`src/rtl/spi_buffer_sync.sv`:
```
// spi_buffer_sync: oversampled SPI target, all four modes, with flat rx/tx byte
// arrays, a per-transaction length and done/overrun status.
module spi_buffer_sync #(
   parameter int MAX_BYTES = 4,
   parameter bit CPOL      = 1'b0,
   parameter bit CPHA      = 1'b0,
   parameter int LEN_W     = $clog2(MAX_BYTES + 1)
) (
   input  logic                   clk,
   input  logic                   reset_n,
   input  logic                   spi_sclk,
   input  logic                   spi_cs_n,
   input  logic                   spi_rx,
   output logic                   spi_tx,
   input  logic [MAX_BYTES*8-1:0] tx_data,
   input  logic [LEN_W-1:0]       length,
   output logic [MAX_BYTES*8-1:0] rx_data,
   output logic [LEN_W-1:0]       byte_count,
   output logic                   busy,
   output logic                   done,
   output logic                   overrun
);
   localparam logic [1:0] IDLE = 2'd0, SELECT = 2'd1, XFER = 2'd2;
   logic [2:0] sclk_q, cs_q;
   logic [1:0] rx_q;
   logic [1:0] state_q, state_d;
   logic [2:0] bit_q, bit_d;
   logic [7:0] rsh_q, rsh_d, tsh_q, tsh_d, tx_byte, byte_in;
   logic tx_q, tx_d, busy_q, busy_d, done_q, done_d, ovr_q, ovr_d;
   logic [LEN_W-1:0] len_q, len_d, cnt_q, cnt_d;
   logic [MAX_BYTES*8-1:0] rxd_q, rxd_d;
   logic [LEN_W:0] nxt;
   logic lead, trail, cs_fall, cs_rise, active, smp, shf, cmp;
   assign lead    = (sclk_q[2] == CPOL) && (sclk_q[1] != CPOL);
   assign trail   = (sclk_q[2] != CPOL) && (sclk_q[1] == CPOL);
   assign cs_fall = cs_q[2] & ~cs_q[1];
   assign cs_rise = ~cs_q[2] & cs_q[1];
   assign active  = state_q != IDLE;
   assign smp     = active && (CPHA ? trail : lead);
   assign shf     = active && (CPHA ? lead : trail);
   assign cmp     = smp && bit_q == 3'd7;
   assign byte_in = {rsh_q[6:0], rx_q[1]};
   assign nxt     = {1'b0, cnt_q} + 1'b1;
   always_comb begin
      tx_byte = 8'h00;
      for (int i = 0; i < MAX_BYTES; i++)
         if (nxt == (LEN_W+1)'(i) && nxt < {1'b0, len_q}) tx_byte = tx_data[8*i +: 8];
   end
   always_comb begin
      state_d = state_q;
      bit_d   = bit_q;
      rsh_d   = rsh_q;
      tsh_d   = tsh_q;
      tx_d    = tx_q;
      busy_d  = busy_q;
      done_d  = 1'b0;
      ovr_d   = ovr_q;
      len_d   = len_q;
      cnt_d   = cnt_q;
      rxd_d   = rxd_q;
      if (cs_rise) begin
         state_d = IDLE;
         busy_d  = 1'b0;
      end else if (cs_fall) begin
         state_d = SELECT;
         len_d   = (length > LEN_W'(MAX_BYTES)) ? LEN_W'(MAX_BYTES) : length;
         cnt_d   = '0;
         ovr_d   = 1'b0;
         bit_d   = 3'd0;
         busy_d  = 1'b1;
         // CPHA=0 must present the MSB before the first edge; CPHA=1 waits for it
         tsh_d   = CPHA ? tx_data[7:0] : {tx_data[6:0], 1'b0};
         tx_d    = CPHA ? tx_q : tx_data[7];
      end else begin
         state_d = (state_q == SELECT) ? XFER : state_q;
         if (smp) begin
            rsh_d = byte_in;
            bit_d = bit_q + 3'd1;
         end
         if (shf) begin
            tx_d  = tsh_q[7];
            tsh_d = {tsh_q[6:0], 1'b0};
         end
         if (cmp) begin
            for (int i = 0; i < MAX_BYTES; i++)
               if (cnt_q == LEN_W'(i) && cnt_q < len_q) rxd_d[8*i +: 8] = byte_in;
            ovr_d  = ovr_q | (cnt_q >= len_q);
            cnt_d  = &cnt_q ? cnt_q : cnt_q + LEN_W'(1);
            tsh_d  = tx_byte;
            done_d = nxt == {1'b0, len_q};
         end
      end
   end
   always_ff @(posedge clk or negedge reset_n) begin
      if (!reset_n) begin
         sclk_q  <= {3{CPOL}};
         cs_q    <= 3'b000;
         rx_q    <= 2'b00;
         state_q <= IDLE;
         bit_q   <= 3'd0;
         rsh_q   <= 8'h00;
         tsh_q   <= 8'h00;
         tx_q    <= 1'b0;
         busy_q  <= 1'b0;
         done_q  <= 1'b0;
         ovr_q   <= 1'b0;
         len_q   <= '0;
         cnt_q   <= '0;
         rxd_q   <= '0;
      end else begin
         sclk_q  <= {sclk_q[1:0], spi_sclk};
         cs_q    <= {cs_q[1:0], spi_cs_n};
         rx_q    <= {rx_q[0], spi_rx};
         state_q <= state_d;
         bit_q   <= bit_d;
         rsh_q   <= rsh_d;
         tsh_q   <= tsh_d;
         tx_q    <= tx_d;
         busy_q  <= busy_d;
         done_q  <= done_d;
         ovr_q   <= ovr_d;
         len_q   <= len_d;
         cnt_q   <= cnt_d;
         rxd_q   <= rxd_d;
      end
   end
   assign spi_tx     = tx_q;
   assign rx_data    = rxd_q;
   assign byte_count = cnt_q;
   assign busy       = busy_q;
   assign done       = done_q;
   assign overrun    = ovr_q;
endmodule

```
`config.mk`:
```
export PLATFORM = asap7
export DESIGN_NAME = spi_buffer_sync
export DESIGN_NICKNAME = d
export VERILOG_FILES = /design/src/rtl/spi_buffer_sync.sv
export SDC_FILE = /design/constraint.sdc
export NUM_CORES = 1
export LEC_CHECK = 0
export BUFFER_PORTS_ARGS = -buffer_cell BUFx2_ASAP7_75t_R
export CAP_MARGIN = 15
export CORE_AREA = 1 1 12.4 12.6
export CORNER = WC
export CTS_CLUSTER_SIZE = 14
export DETAILED_ROUTE_END_ITERATION = 16
export DIE_AREA = 0 0 13.4 13.6
export GPL_TIMING_DRIVEN = 0
export PLACE_DENSITY = 0.61
export SETUP_SLACK_MARGIN = 40.0
export SLEW_MARGIN = 10
export SYNTH_ARGS = -nofsm -noshare
export SYNTH_HDL_FRONTEND = slang
export SYNTH_SLANG_ARGS = --single-unit
export TNS_END_PERCENT = 50
```
`constraint.sdc`:
```
# times in ps, capacitances in fF
create_clock -name clk -period 580 [get_ports clk]
set_clock_uncertainty 10 [all_clocks]
set_input_delay 29 -clock clk [delete_from_list [all_inputs] [get_ports clk]]
set_output_delay 29 -clock clk [all_outputs]
set_load 2 [all_outputs]
```
==> impl_metrics.sql, run 1 <==
INSERT INTO impl_metrics (metric_group, metric, value, unit) VALUES
('timing', 'fmax', '1970', 'MHz'),
('synth', 'synthAdderAreaFrac', '0.00251', ''),
('timing', 'slew_violations', '0', ''),
('synth', 'synthesis.area', '52.2', 'sq um'),
('drt', 'drc', '0', ''),
('synth', 'synth_compound_gate_area_share', '0.260', ''),
('setup_path', 'ff2ff_setup_slack', '73', 'ps'),
('cts', 'number_of_sinks_handled_by_clock_tree_synthesis', '70', ''),
('synth', 'synth_top_area_frac', '0.508', ''),
('drt', 'detail_route.first_pass.iterations', '3', ''),
('cts', 'clk-insertion-delay-late', '92', 'ps'),
('setup_path', 'worst_path_max_delay_cell', 'DFFASRHQNx1_ASAP7_75t_R', ''),
('drt', 'via_to_cell_ratio', '6.16', ''),
('cts', 'clkTransAtPathRegs', '32', 'ps'),
('setup_path', 'timing.critical_path.arrival', '558', 'ps'),
('grt', 'grt_overflow_total', '0', ''),
('outcome', 'outcome', 'complete, no violations', ''),
('cells_and_area', 'finish.net_count', '579', ''),
('power', 'power.share.clock', '0.339', ''),
('power', 'p_comb_frac', '0.271', ''),
('synth', 'yosys.area_share.xor_xnor', '0.00642', ''),
('die', 'core-area', '129', 'sq um'),
('timing', 'timing_worst_slew_pin_value', '134', 'ps'),
('cells_and_area', 'seqCellArea', '26.5', 'sq um'),
('setup_path', 'critical_path_required', '631', 'ps'),
('cts', 'cts-htree-levels', '3', ''),
('power', 'total_power', '0.250', 'mW'),
('cells_and_area', 'syn2layout_area_growth', '31.6', '%'),
('cts', 'post_cts.resized_instances', '0', ''),
('synth', 'yosys-top-cells-area', 'DFFASRHQNx1_ASAP7_75t_R 51%, AOI21x1_ASAP7_75t_R 9.2%, OA21x2_ASAP7_75t_R 6.3%, INVx1_ASAP7_75t_R 4.4%, NAND2x1_ASAP7_75t_R 3.7%', ''),
('cells_and_area', 'post-route-cell-area', '68.7', 'sq um'),
('timing', 'final-setup-viol-count', '0', ''),
('place', 'io_buffers', '78', ''),
('die', 'fp-row-count', '42', ''),
('drt', 'num_vias', '3871', ''),
('cells_and_area', 'multiInputGateArea', '21.9', 'sq um'),
('setup_path', 'timing.critical_path.cells', 'XOR2x1 > OR4x1 > OR5x1 > BUFx6f > OA21x2 > AOI21x1', ''),
('cts', 'cts_setup_buffers', '0', ''),
('setup_path', 'critical_path.endpoint_type', 'register', ''),
('synth', 'syn-mean-instance-area', '0.153', 'sq um'),
('drt', 'drt-total-wl', '1100', 'microns'),
('timing', 'final_min_period_over_clock_period', '0.874', ''),
('cts', 'cts_tree', 'built', ''),
('timing', 'fin_crit', '507', 'ps'),
('setup_path', 'path_class', 'register to register', ''),
('synth', 'synth_comb_area_leader', 'compound AO/OA/AOI/OAI gates', ''),
('power', 'switchingPower', '0.0833', 'mW'),
('cts', 'cts_inserted_buffers', '9', ''),
('cells_and_area', 'antenna_diode_count', '0', ''),
('setup_path', 'start_kind', 'register', ''),
('run', 'timing.max_cap.violations', '0', ''),
('cts', 'ctsLongestPathBuffers', '2', ''),
('power', 'worst_vdd_ir', '1.48', 'mV'),
('grt', 'grt_pass1_wl', '1810', 'microns'),
('drt', 'drc_marker_count_from_the_first_detailed_route_iteration', '87', ''),
('place', 'postPlaceCellArea', '64.0', 'sq um'),
('cts', 'clockRootBuffer', 'BUFx4_ASAP7_75t_R', ''),
('die', 'floorplan.die.height', '13.6', 'microns'),
('place', 'finalWeightedCongestion', '0.521', ''),
('timing', 'setup_repair_after_global_routing_missed_its_margin', 'false', ''),
('cells_and_area', 'mostFrequentLayoutCell', 'BUFx2_ASAP7_75t_R', ''),
('grt', 'all_layer_global_routing_usage', '0.0787', ''),
('power', 'pwr-share-seq', '0.390', ''),
('power', 'p_leak', '754', 'nW'),
('synth', 'synth.lib_cells_used.distinct', '33', ''),
('power', 'sw_frac_of_total', '0.333', ''),
('power', 'power_dens_cells', '3640', 'nW/um^2'),
('power', 'pint', '0.166', 'mW'),
('cts', 'cts.hold.buffers_added', '38', ''),
('synth', 'post_synth_inst_count', '341', ''),
('min_path', 'hold_class', 'primary input to register', '');
-- routing by layer --
layer	vias up	global-route usage	routed length [microns]
M1	1495	-	-
M2	2140	0.171	419
M3	194	0.154	541
M4	42	0.0336	98
M5	0	0.0285	37
M6	0	0	0
M7	-	0	0
-- layout make-up --
| cell class | count | area share |
|---|---|---|
| sequential | 70 | 0.386 |
| multi-input combinational | 201 | 0.319 |
| timing repair buffer | 118 | 0.132 |
| tie | 70 | 0.0446 |
| tap | 84 | 0.0357 |
| inverter | 52 | 0.0331 |
| clock buffer | 15 | 0.0270 |
| buffer | 17 | 0.0212 |
| clock inverter | 1 | 0.00127 |
-- cell families (layout without fill, tap and decap cells) --
kind of cell    after synthesis  count (layout)
fa+ha+maj                     1               1
buf+inv                      69             203
compound gates              113             113
xor+xnor                      2               2
other cells                   1              70
simple gates                 85              85
flops                        70              70
-- sequential cells by signal, summed over array words and instances, names as in the netlist --
signal,flops
spi_tx,1
cs_q,3
overrun,1
sclk_q,3
bit_q,3
state_q,2
done,1
busy,1
len_q,3
rx_data,32
byte_count,3
rx_q,2
rsh_q,7
tsh_q,8
-- worst paths after layout --
| kind | to | startpoint | cells after the start |
|---|---|---|---|
| min in group asynchronous | rx_data[3] | reset_n | 5 |
| hold / removal | spi_tx | tx_data[7] | 5 |
| setup reg to reg | rx_data[8] | cs_q[2] | 6 |
| hold reg to reg | rx_q[1] | rx_q[0] | 1 |
| max in group asynchronous | byte_count[2] | reset_n | 5 |
| setup / recovery | rx_data[8] | cs_q[2] | 6 |
-- worst max-delay path: cells and delay by family, from the launching register on --
kind | cells | cell delay, ps
buffers and inverters | 1 | 39
xor gates and xnor gates | 1 | 58
AOI/OAI and AO/OA | 2 | 58
DFF | 1 | 124
and+or+nand+nor | 2 | 185
-- per-stage QoR --
stage                     worst slack (ps)  cells
after floorplan                        104    410
after global placement                77.4    572
after detailed placement              75.5    574
after CTS                             72.0    628
after global routing                  57.7    628
final                                 72.8    628
-- cells in the mapped netlist (all sizes together) --
cell type	count
BUF	17
MAJ	1
TIEHI	1
NOR2	10
AOI221	1
OA21	32
OR3	4
OA31	1
AND4	6
NOR3	1
AO21	6
XOR2	1
DFFASRHQN	70
OR5	2
XNOR2	1
AND3	17
AO22	1
OAI21	3
AO221	3
OR4	3
AOI21	41
AOI211	1
AO32	3
NAND2	22
AO31	1
AO222	7
INV	52
OA211	7
AOI22	6
AND5	1
AND2	19
-- power by group through the flow --
stage / clock network [mW] / logic, mW / registers (mW)
after floorplan: 0 / 0.0481 / 0.0986
after global placement: 0 / 0.0613 / 0.0997
after detailed placement: 0 / 0.0629 / 0.0996
after CTS: 0.0863 / 0.0682 / 0.0975
after global routing: 0.0903 / 0.0718 / 0.0980
final: 0.0848 / 0.0678 / 0.0974
No activity file was read; power rests on OpenSTA's default activity.
==> run 2, diff against run 1 <==
Settings changed: CELL_PAD_IN_SITES_DETAIL_PLACEMENT from default to 1, CELL_PAD_IN_SITES_GLOBAL_PLACEMENT from default to 1, CORE_AREA 1 1 12.4 12.6 to 1 1 11.9 12.1, DIE_AREA 0 0 13.4 13.6 to 0 0 12.9 13.1, PLACE_DENSITY 0.61 to 0.78.
==> run 2 against run 1 <==
  * Total power down 1.8%
  * Sequential power up 0.4%
  * Largest power group unchanged
  * Register-to-register slack worse by 7 ps
==> impl_metrics.sql, run 2 (synthesis gave the netlist of run 1 again) <==
INSERT INTO impl_metrics (metric_group, metric, value, unit) VALUES
('power', 'p_leak', '750', 'nW'),
('place', 'finalWeightedCongestion', '0.527', ''),
('cells_and_area', 'antenna_diode_count', '0', ''),
('cells_and_area', 'flip_flop_count_of_the_largest_register_all_copies_and_words_added', '32', ''),
('drt', 'via_to_cell_ratio', '6.39', ''),
('cts', 'cts_tree', 'built', ''),
('min_path', 'hold_class', 'primary input to register', ''),
('power', 'power_dens_cells', '3590', 'nW/um^2'),
('setup_path', 'path_class', 'register to register', ''),
('timing', 'timing.setup.tns', '0', 'ps'),
('cts', 'clockRootBuffer', 'BUFx4_ASAP7_75t_R', ''),
('cts', 'ctsLongestPathBuffers', '2', ''),
('die', 'die_area', '169', 'sq um'),
('cells_and_area', 'mostFrequentLayoutCell', 'BUFx2_ASAP7_75t_R', ''),
('grt', 'via_count_of_the_first_global_routing_pass', '3958', ''),
('die', 'num_io_pins', '79', ''),
('cells_and_area', 'post_route_cells_drive_above_1_share', '0.407', ''),
('drt', 'detail_route.first_pass.iterations', '4', ''),
('cells_and_area', 'finish.net_count', '578', ''),
('setup_path', 'timing.critical_path.arrival', '565', 'ps'),
('drt', 'num_vias', '3980', ''),
('die', 'initial_core_util', '0.445', ''),
('drt', 'route.detailed.wl_per_inst', '1.90', 'microns'),
('cells_and_area', 'fillerInstances', '868', ''),
('timing', 'fin_crit', '514', 'ps'),
('cts', 'post_cts.resized_instances', '0', ''),
('grt', 'grt_max_degree', '29', ''),
('setup_path', 'critical_path.endpoint_type', 'register', ''),
('timing', 'setup_repair_after_global_routing_missed_its_margin', 'false', ''),
('die', 'die_x', '12.9', 'microns'),
('place', 'io_buffers', '78', ''),
('cts', 'cts-htree-levels', '3', ''),
('cells_and_area', 'final_cell_mix', '130 x BUFx2_ASAP7_75t_R, 70 x DFFASRHQNx1_ASAP7_75t_R, 70 x TIEHIx1_ASAP7_75t_R', ''),
('cts', 'clk-insertion-delay-late', '91', 'ps'),
('timing', 'slew_violations', '0', ''),
('grt', 'all_layer_global_routing_usage', '0.0900', ''),
('place', 'dpl.hpwl', '876', 'microns'),
('die', 'core-area', '117', 'sq um'),
('timing', 'final_min_period_over_clock_period', '0.886', ''),
('die', 'floorplan.die.height', '13.1', 'microns'),
('cts', 'cts_setup_buffers', '0', ''),
('timing', 'relative_slew_slack', '0.579', ''),
('setup_path', 'start_kind', 'register', ''),
('timing', 'timing_worst_slew_pin_value', '135', 'ps'),
('grt', 'grt_pass1_wl', '1920', 'microns'),
('setup_path', 'cp_max_fo', '10', ''),
('timing', 'final-setup-viol-count', '0', ''),
('cells_and_area', 'post-route-util', '0.583', ''),
('cells_and_area', 'syn2layout_area_growth', '31.0', '%'),
('cts', 'number_of_sinks_handled_by_clock_tree_synthesis', '70', ''),
('power', 'worst_vdd_ir', '2.30', 'mV'),
('die', 'fp-row-count', '40', ''),
('grt', 'grt_overflow_total', '0', ''),
('drt', 'postRouteAntennaNets', '0', ''),
('cts', 'cts_inserted_buffers', '9', ''),
('cts', 'clkTransAtPathRegs', '33', 'ps'),
('drt', 'drc_marker_count_from_the_first_detailed_route_iteration', '135', ''),
('drt', 'drt-total-wl', '1180', 'microns'),
('timing', 'fmax', '1950', 'MHz'),
('timing', 'final-hold-violation-count', '0', ''),
('outcome', 'outcome', 'complete, no violations', ''),
('drt', 'drc', '0', ''),
('setup_path', 'critical_path_required', '631', 'ps'),
('run', 'timing.max_cap.violations', '0', '');
## run 2: per-layer routing
metal / track usage / vias up / wire, microns
M7: 0 / - / 0
M6: 0 / 0 / 0
M5: 0.0291 / 0 / 39
M4: 0.0325 / 46 / 107
M3: 0.190 / 214 / 610
M2: 0.189 / 2227 / 424
M1: - / 1493 / -
## run 2: layout make-up
class | instances | area [sq um] | area share
repair buffers | 117 | 9.05 | 0.132
multi-input cells | 201 | 21.9 | 0.320
plain buffers | 17 | 1.46 | 0.0213
well taps | 80 | 2.33 | 0.0341
inverters | 52 | 2.27 | 0.0333
clock buffers | 14 | 1.62 | 0.0237
tie cells | 70 | 3.06 | 0.0448
clock inverters | 2 | 0.160 | 0.00234
flip-flops and latches | 70 | 26.5 | 0.388
## run 2: worst max-delay path: stages, from the launching register on
cell and delay [ps]:
DFFASRHQNx1_ASAP7_75t_R 100, BUFx6f_ASAP7_75t_R 42, XOR2x1_ASAP7_75t_R 43, OR4x1_ASAP7_75t_R 97, OR5x1_ASAP7_75t_R 90, BUFx6f_ASAP7_75t_R 39
OA21x2_ASAP7_75t_R 40, AOI21x1_ASAP7_75t_R 19
## run 2: what timing repair did
action                                  in CTS  in global routing
hold buffers                                34                  3
endpoints found under the setup margin       0                  0
endpoints found under the hold margin       55                  3
## run 2: worst paths after layout
path	start	to	slack [ps]	cells after the start
max	cs_q[1]	rx_data[11]	66	7
max in group asynchronous	reset_n	cs_q[2]	467	6
min in group asynchronous	reset_n	rx_data[14]	20	5
min	length[2]	len_q[2]	4	4
min reg2reg	rx_q[0]	rx_q[1]	58	1
max reg2reg	cs_q[1]	rx_data[11]	66	7
## run 2: per-stage QoR
stage | std cells | worst slack, ps | hold slack (ps) | power (mW) | cell area (sq um)
5_1_grt | 623 | 51.0 | 0.817 | 0.254 | 68.4
3_3_place_gp | 568 | 79.8 | 25.8 | 0.161 | 63.2
3_5_place_dp | 570 | 71.0 | 25.9 | 0.163 | 63.9
4_1_cts | 620 | 66.2 | 0.704 | 0.246 | 68.2
6_report | 623 | 66.0 | 4.28 | 0.246 | 68.4
2_1_floorplan | 410 | 104 | -9.25 | 0.147 | 55.2
## run 2: where the power goes
group / switching (mW) / total, mW / internal, mW
clock: 0.0390 / 0.0793 / 0.0403
combinational: 0.0384 / 0.0685 / 0.0295
sequential: 0.00746 / 0.0978 / 0.0902
total: 0.0849 / 0.246 / 0.160
==> run 3, diff against run 2 <==
Settings changed: CTS_BUF_LIST from default to BUFx16f_ASAP7_75t_R.
==> run 3 against run 2 <==
  * Utilization is 0.50 points lower
  * Clock power is 69% higher
  * Sequential cell count stayed put
  * Critical path depth stayed put
  * Wire length is 2.1% lower
  * Worst setup slack better by 1.8 ps
  * Clock-buffer cell count is 5 lower
  * First-iteration DRC count is 25% lower
  * Maximum frequency is 0.35% higher
  * Total power is 21% higher
  * Final cell count is 4.7% lower
  * Highest routed layer unchanged
==> impl_metrics.sql, run 3 (synthesis gave the netlist of run 1 again) <==
INSERT INTO impl_metrics (metric_group, metric, value, unit) VALUES
('timing', 'fmax', '1950', 'MHz'),
('cells_and_area', 'flip_flop_count_of_the_largest_register_all_copies_and_words_added', '32', ''),
('place', 'io_buffers', '78', ''),
('die', 'floorplan.die.height', '13.1', 'microns'),
('timing', 'final_min_period_over_clock_period', '0.883', ''),
('setup_path', 'path_class', 'register to register', ''),
('setup_path', 'cpLargestDelayFamily', 'simple AND/OR/NAND/NOR gates', ''),
('die', 'initial_core_util', '0.445', ''),
('setup_path', 'worstPathBufferInverterCount', '2', ''),
('place', 'finalWeightedCongestion', '0.527', ''),
('cells_and_area', 'mostFrequentLayoutCell', 'BUFx2_ASAP7_75t_R', ''),
('timing', 'fin_crit', '512', 'ps'),
('timing', 'setup_repair_after_global_routing_missed_its_margin', 'false', ''),
('cts', 'number_of_sinks_handled_by_clock_tree_synthesis', '70', ''),
('drt', 'drt-total-wl', '1160', 'microns'),
('min_path', 'hold_class', 'primary input to register', ''),
('setup_path', 'critical_path.max_stage_delay', '96', 'ps'),
('cts', 'cts_inserted_buffers', '9', ''),
('cells_and_area', 'antenna_diode_count', '0', ''),
('cells_and_area', 'finish.cell_count_without_fillers', '594', ''),
('cts', 'clkTransAtPathRegs', '15', 'ps'),
('drt', 'via_to_cell_ratio', '6.48', ''),
('setup_path', 'timing.critical_path.cells', 'BUFx6f > XOR2x1 > OR4x1 > OR5x1 > BUFx6f > OA21x2 > AOI21x1', ''),
('die', 'num_io_pins', '79', ''),
('outcome', 'outcome', 'complete, no violations', ''),
('setup_path', 'critical_path_required', '599', 'ps'),
('place', 'post-place-cells', '570', ''),
('drt', 'drc', '0', ''),
('cts', 'cts_tree', 'built', ''),
('setup_path', 'cp_max_fo', '10', ''),
('drt', 'route.detailed.wl_per_inst', '1.95', 'microns'),
('timing', 'relative_slew_slack', '0.584', ''),
('die', 'fp-row-count', '40', ''),
('grt', 'grt_overflow_total', '0', ''),
('timing', 'timing.setup.tns', '0', 'ps'),
('timing', 'final-hold-violation-count', '0', ''),
('grt', 'grt_max_degree', '29', ''),
('setup_path', 'start_kind', 'register', ''),
('die', 'die_area', '169', 'sq um'),
('run', 'timing.max_cap.violations', '0', ''),
('min_path', 'hold_path.startpoint', 'length[1]', ''),
('cells_and_area', 'syn2layout_area_growth', '29.9', '%'),
('die', 'die_x', '12.9', 'microns'),
('setup_path', 'timing.critical_path.arrival', '531', 'ps'),
('power', 'p_leak', '758', 'nW'),
('setup_path', 'critPathLaunch', 'cs_q[1]', ''),
('die', 'core-area', '117', 'sq um'),
('cells_and_area', 'post_route_cells_drive_above_1_share', '0.370', ''),
('cells_and_area', 'finish.net_count', '549', ''),
('drt', 'detail_route.first_pass.iterations', '3', ''),
('setup_path', 'worst_path_max_delay_cell', 'OR4x1_ASAP7_75t_R', ''),
('cts', 'clockRootBuffer', 'BUFx16f_ASAP7_75t_R', ''),
('timing', 'hold_slack', '6.36', 'ps'),
('cells_and_area', 'final_cell_mix', '99 x BUFx2_ASAP7_75t_R, 70 x DFFASRHQNx1_ASAP7_75t_R, 70 x TIEHIx1_ASAP7_75t_R', ''),
('drt', 'postRouteAntennaNets', '0', ''),
('grt', 'all_layer_global_routing_usage', '0.0886', ''),
('drt', 'num_vias', '3851', ''),
('setup_path', 'critical_path.endpoint_type', 'register', ''),
('grt', 'grt_pass1_wl', '1890', 'microns'),
('cts', 'clk-insertion-delay-late', '66', 'ps'),
('setup_path', 'cpMostUsedCell', 'BUFx6f_ASAP7_75t_R', ''),
('timing', 'slew_violations', '0', ''),
('power', 'power_dens_cells', '4370', 'nW/um^2'),
('drt', 'drc_marker_count_from_the_first_detailed_route_iteration', '101', ''),
('timing', 'timing_worst_slew_pin_value', '133', 'ps'),
('setup_path', 'reg2reg_from', 'cs_q[1]', ''),
('cts', 'cts-htree-levels', '3', ''),
('timing', 'final-setup-viol-count', '0', ''),
('place', 'dpl.hpwl', '876', 'microns'),
('cts', 'ctsLongestPathBuffers', '2', ''),
('grt', 'via_count_of_the_first_global_routing_pass', '3841', ''),
('power', 'worst_vdd_ir', '2.24', 'mV');
[run 3: report_power, final]
part	total [mW]	leakage (nW)	internal, mW	switching (mW)
Combinational	0.0635	544	0.0260	0.0370
Sequential	0.0987	146	0.0911	0.00746
Clock	0.134	69.0	0.0857	0.0484
Total	0.296	758	0.203	0.0929
[run 3: worst paths after layout]
path	slack (ps)	cells after the start	end
setup / recovery	68	7	rx_data[11]
max in group asynchronous	484	4	sclk_q[0]
min in group asynchronous	7	3	rx_data[14]
hold reg to reg	58	1	rx_q[1]
setup reg to reg	68	7	rx_data[11]
hold / removal	6	3	len_q[1]
[run 3: repair_timing]
action,4_1_cts,5_1_grt
hold endpoints to repair,21,0
setup buffers,0,0
gates resized for setup,0,0
hold buffers,8,0
setup endpoints to repair,0,0
[run 3: stage by stage]
stage | worst slack [ps] | instance area (sq um) | utilization | total power, mW
floorplan | 104 | 55.2 | - | 0.147
global placement | 79.8 | 63.2 | 0.540 | 0.161
detailed placement | 71.0 | 63.9 | 0.545 | 0.163
CTS | 67.6 | 67.8 | 0.578 | 0.298
global route | 54.2 | 67.8 | 0.578 | 0.305
finish | 67.8 | 67.8 | 0.578 | 0.296
[run 3: layer usage]
| metal | part of all wire | vias up | track usage | routed length [microns] |
|---|---|---|---|---|
| M7 | 0 | - | 0 | 0 |
| M6 | 0 | 0 | 0 | 0 |
| M5 | 0.031 | 0 | 0.0239 | 36 |
| M4 | 0.080 | 46 | 0.0379 | 92 |
| M3 | 0.52 | 171 | 0.186 | 599 |
| M2 | 0.37 | 2198 | 0.187 | 429 |
| M1 | - | 1436 | - | - |
[run 3: final cells by class]
| class | count | area [sq um] |
|---|---|---|
| fill | 843 | 49.4 |
| sequential | 70 | 26.5 |
| multi-input combinational | 201 | 21.9 |
| timing repair buffer | 88 | 6.94 |
| tie | 70 | 3.06 |
| clock buffer | 9 | 2.89 |
| tap | 80 | 2.33 |
| inverter | 52 | 2.27 |
| buffer | 17 | 1.46 |
| clock inverter | 7 | 0.423 |
[run 3: tightest hold or removal path, cell delays in order]
cell and delay, ps:
BUFx2_ASAP7_75t_R 24, AND3x1_ASAP7_75t_R 22, AO21x1_ASAP7_75t_R 26
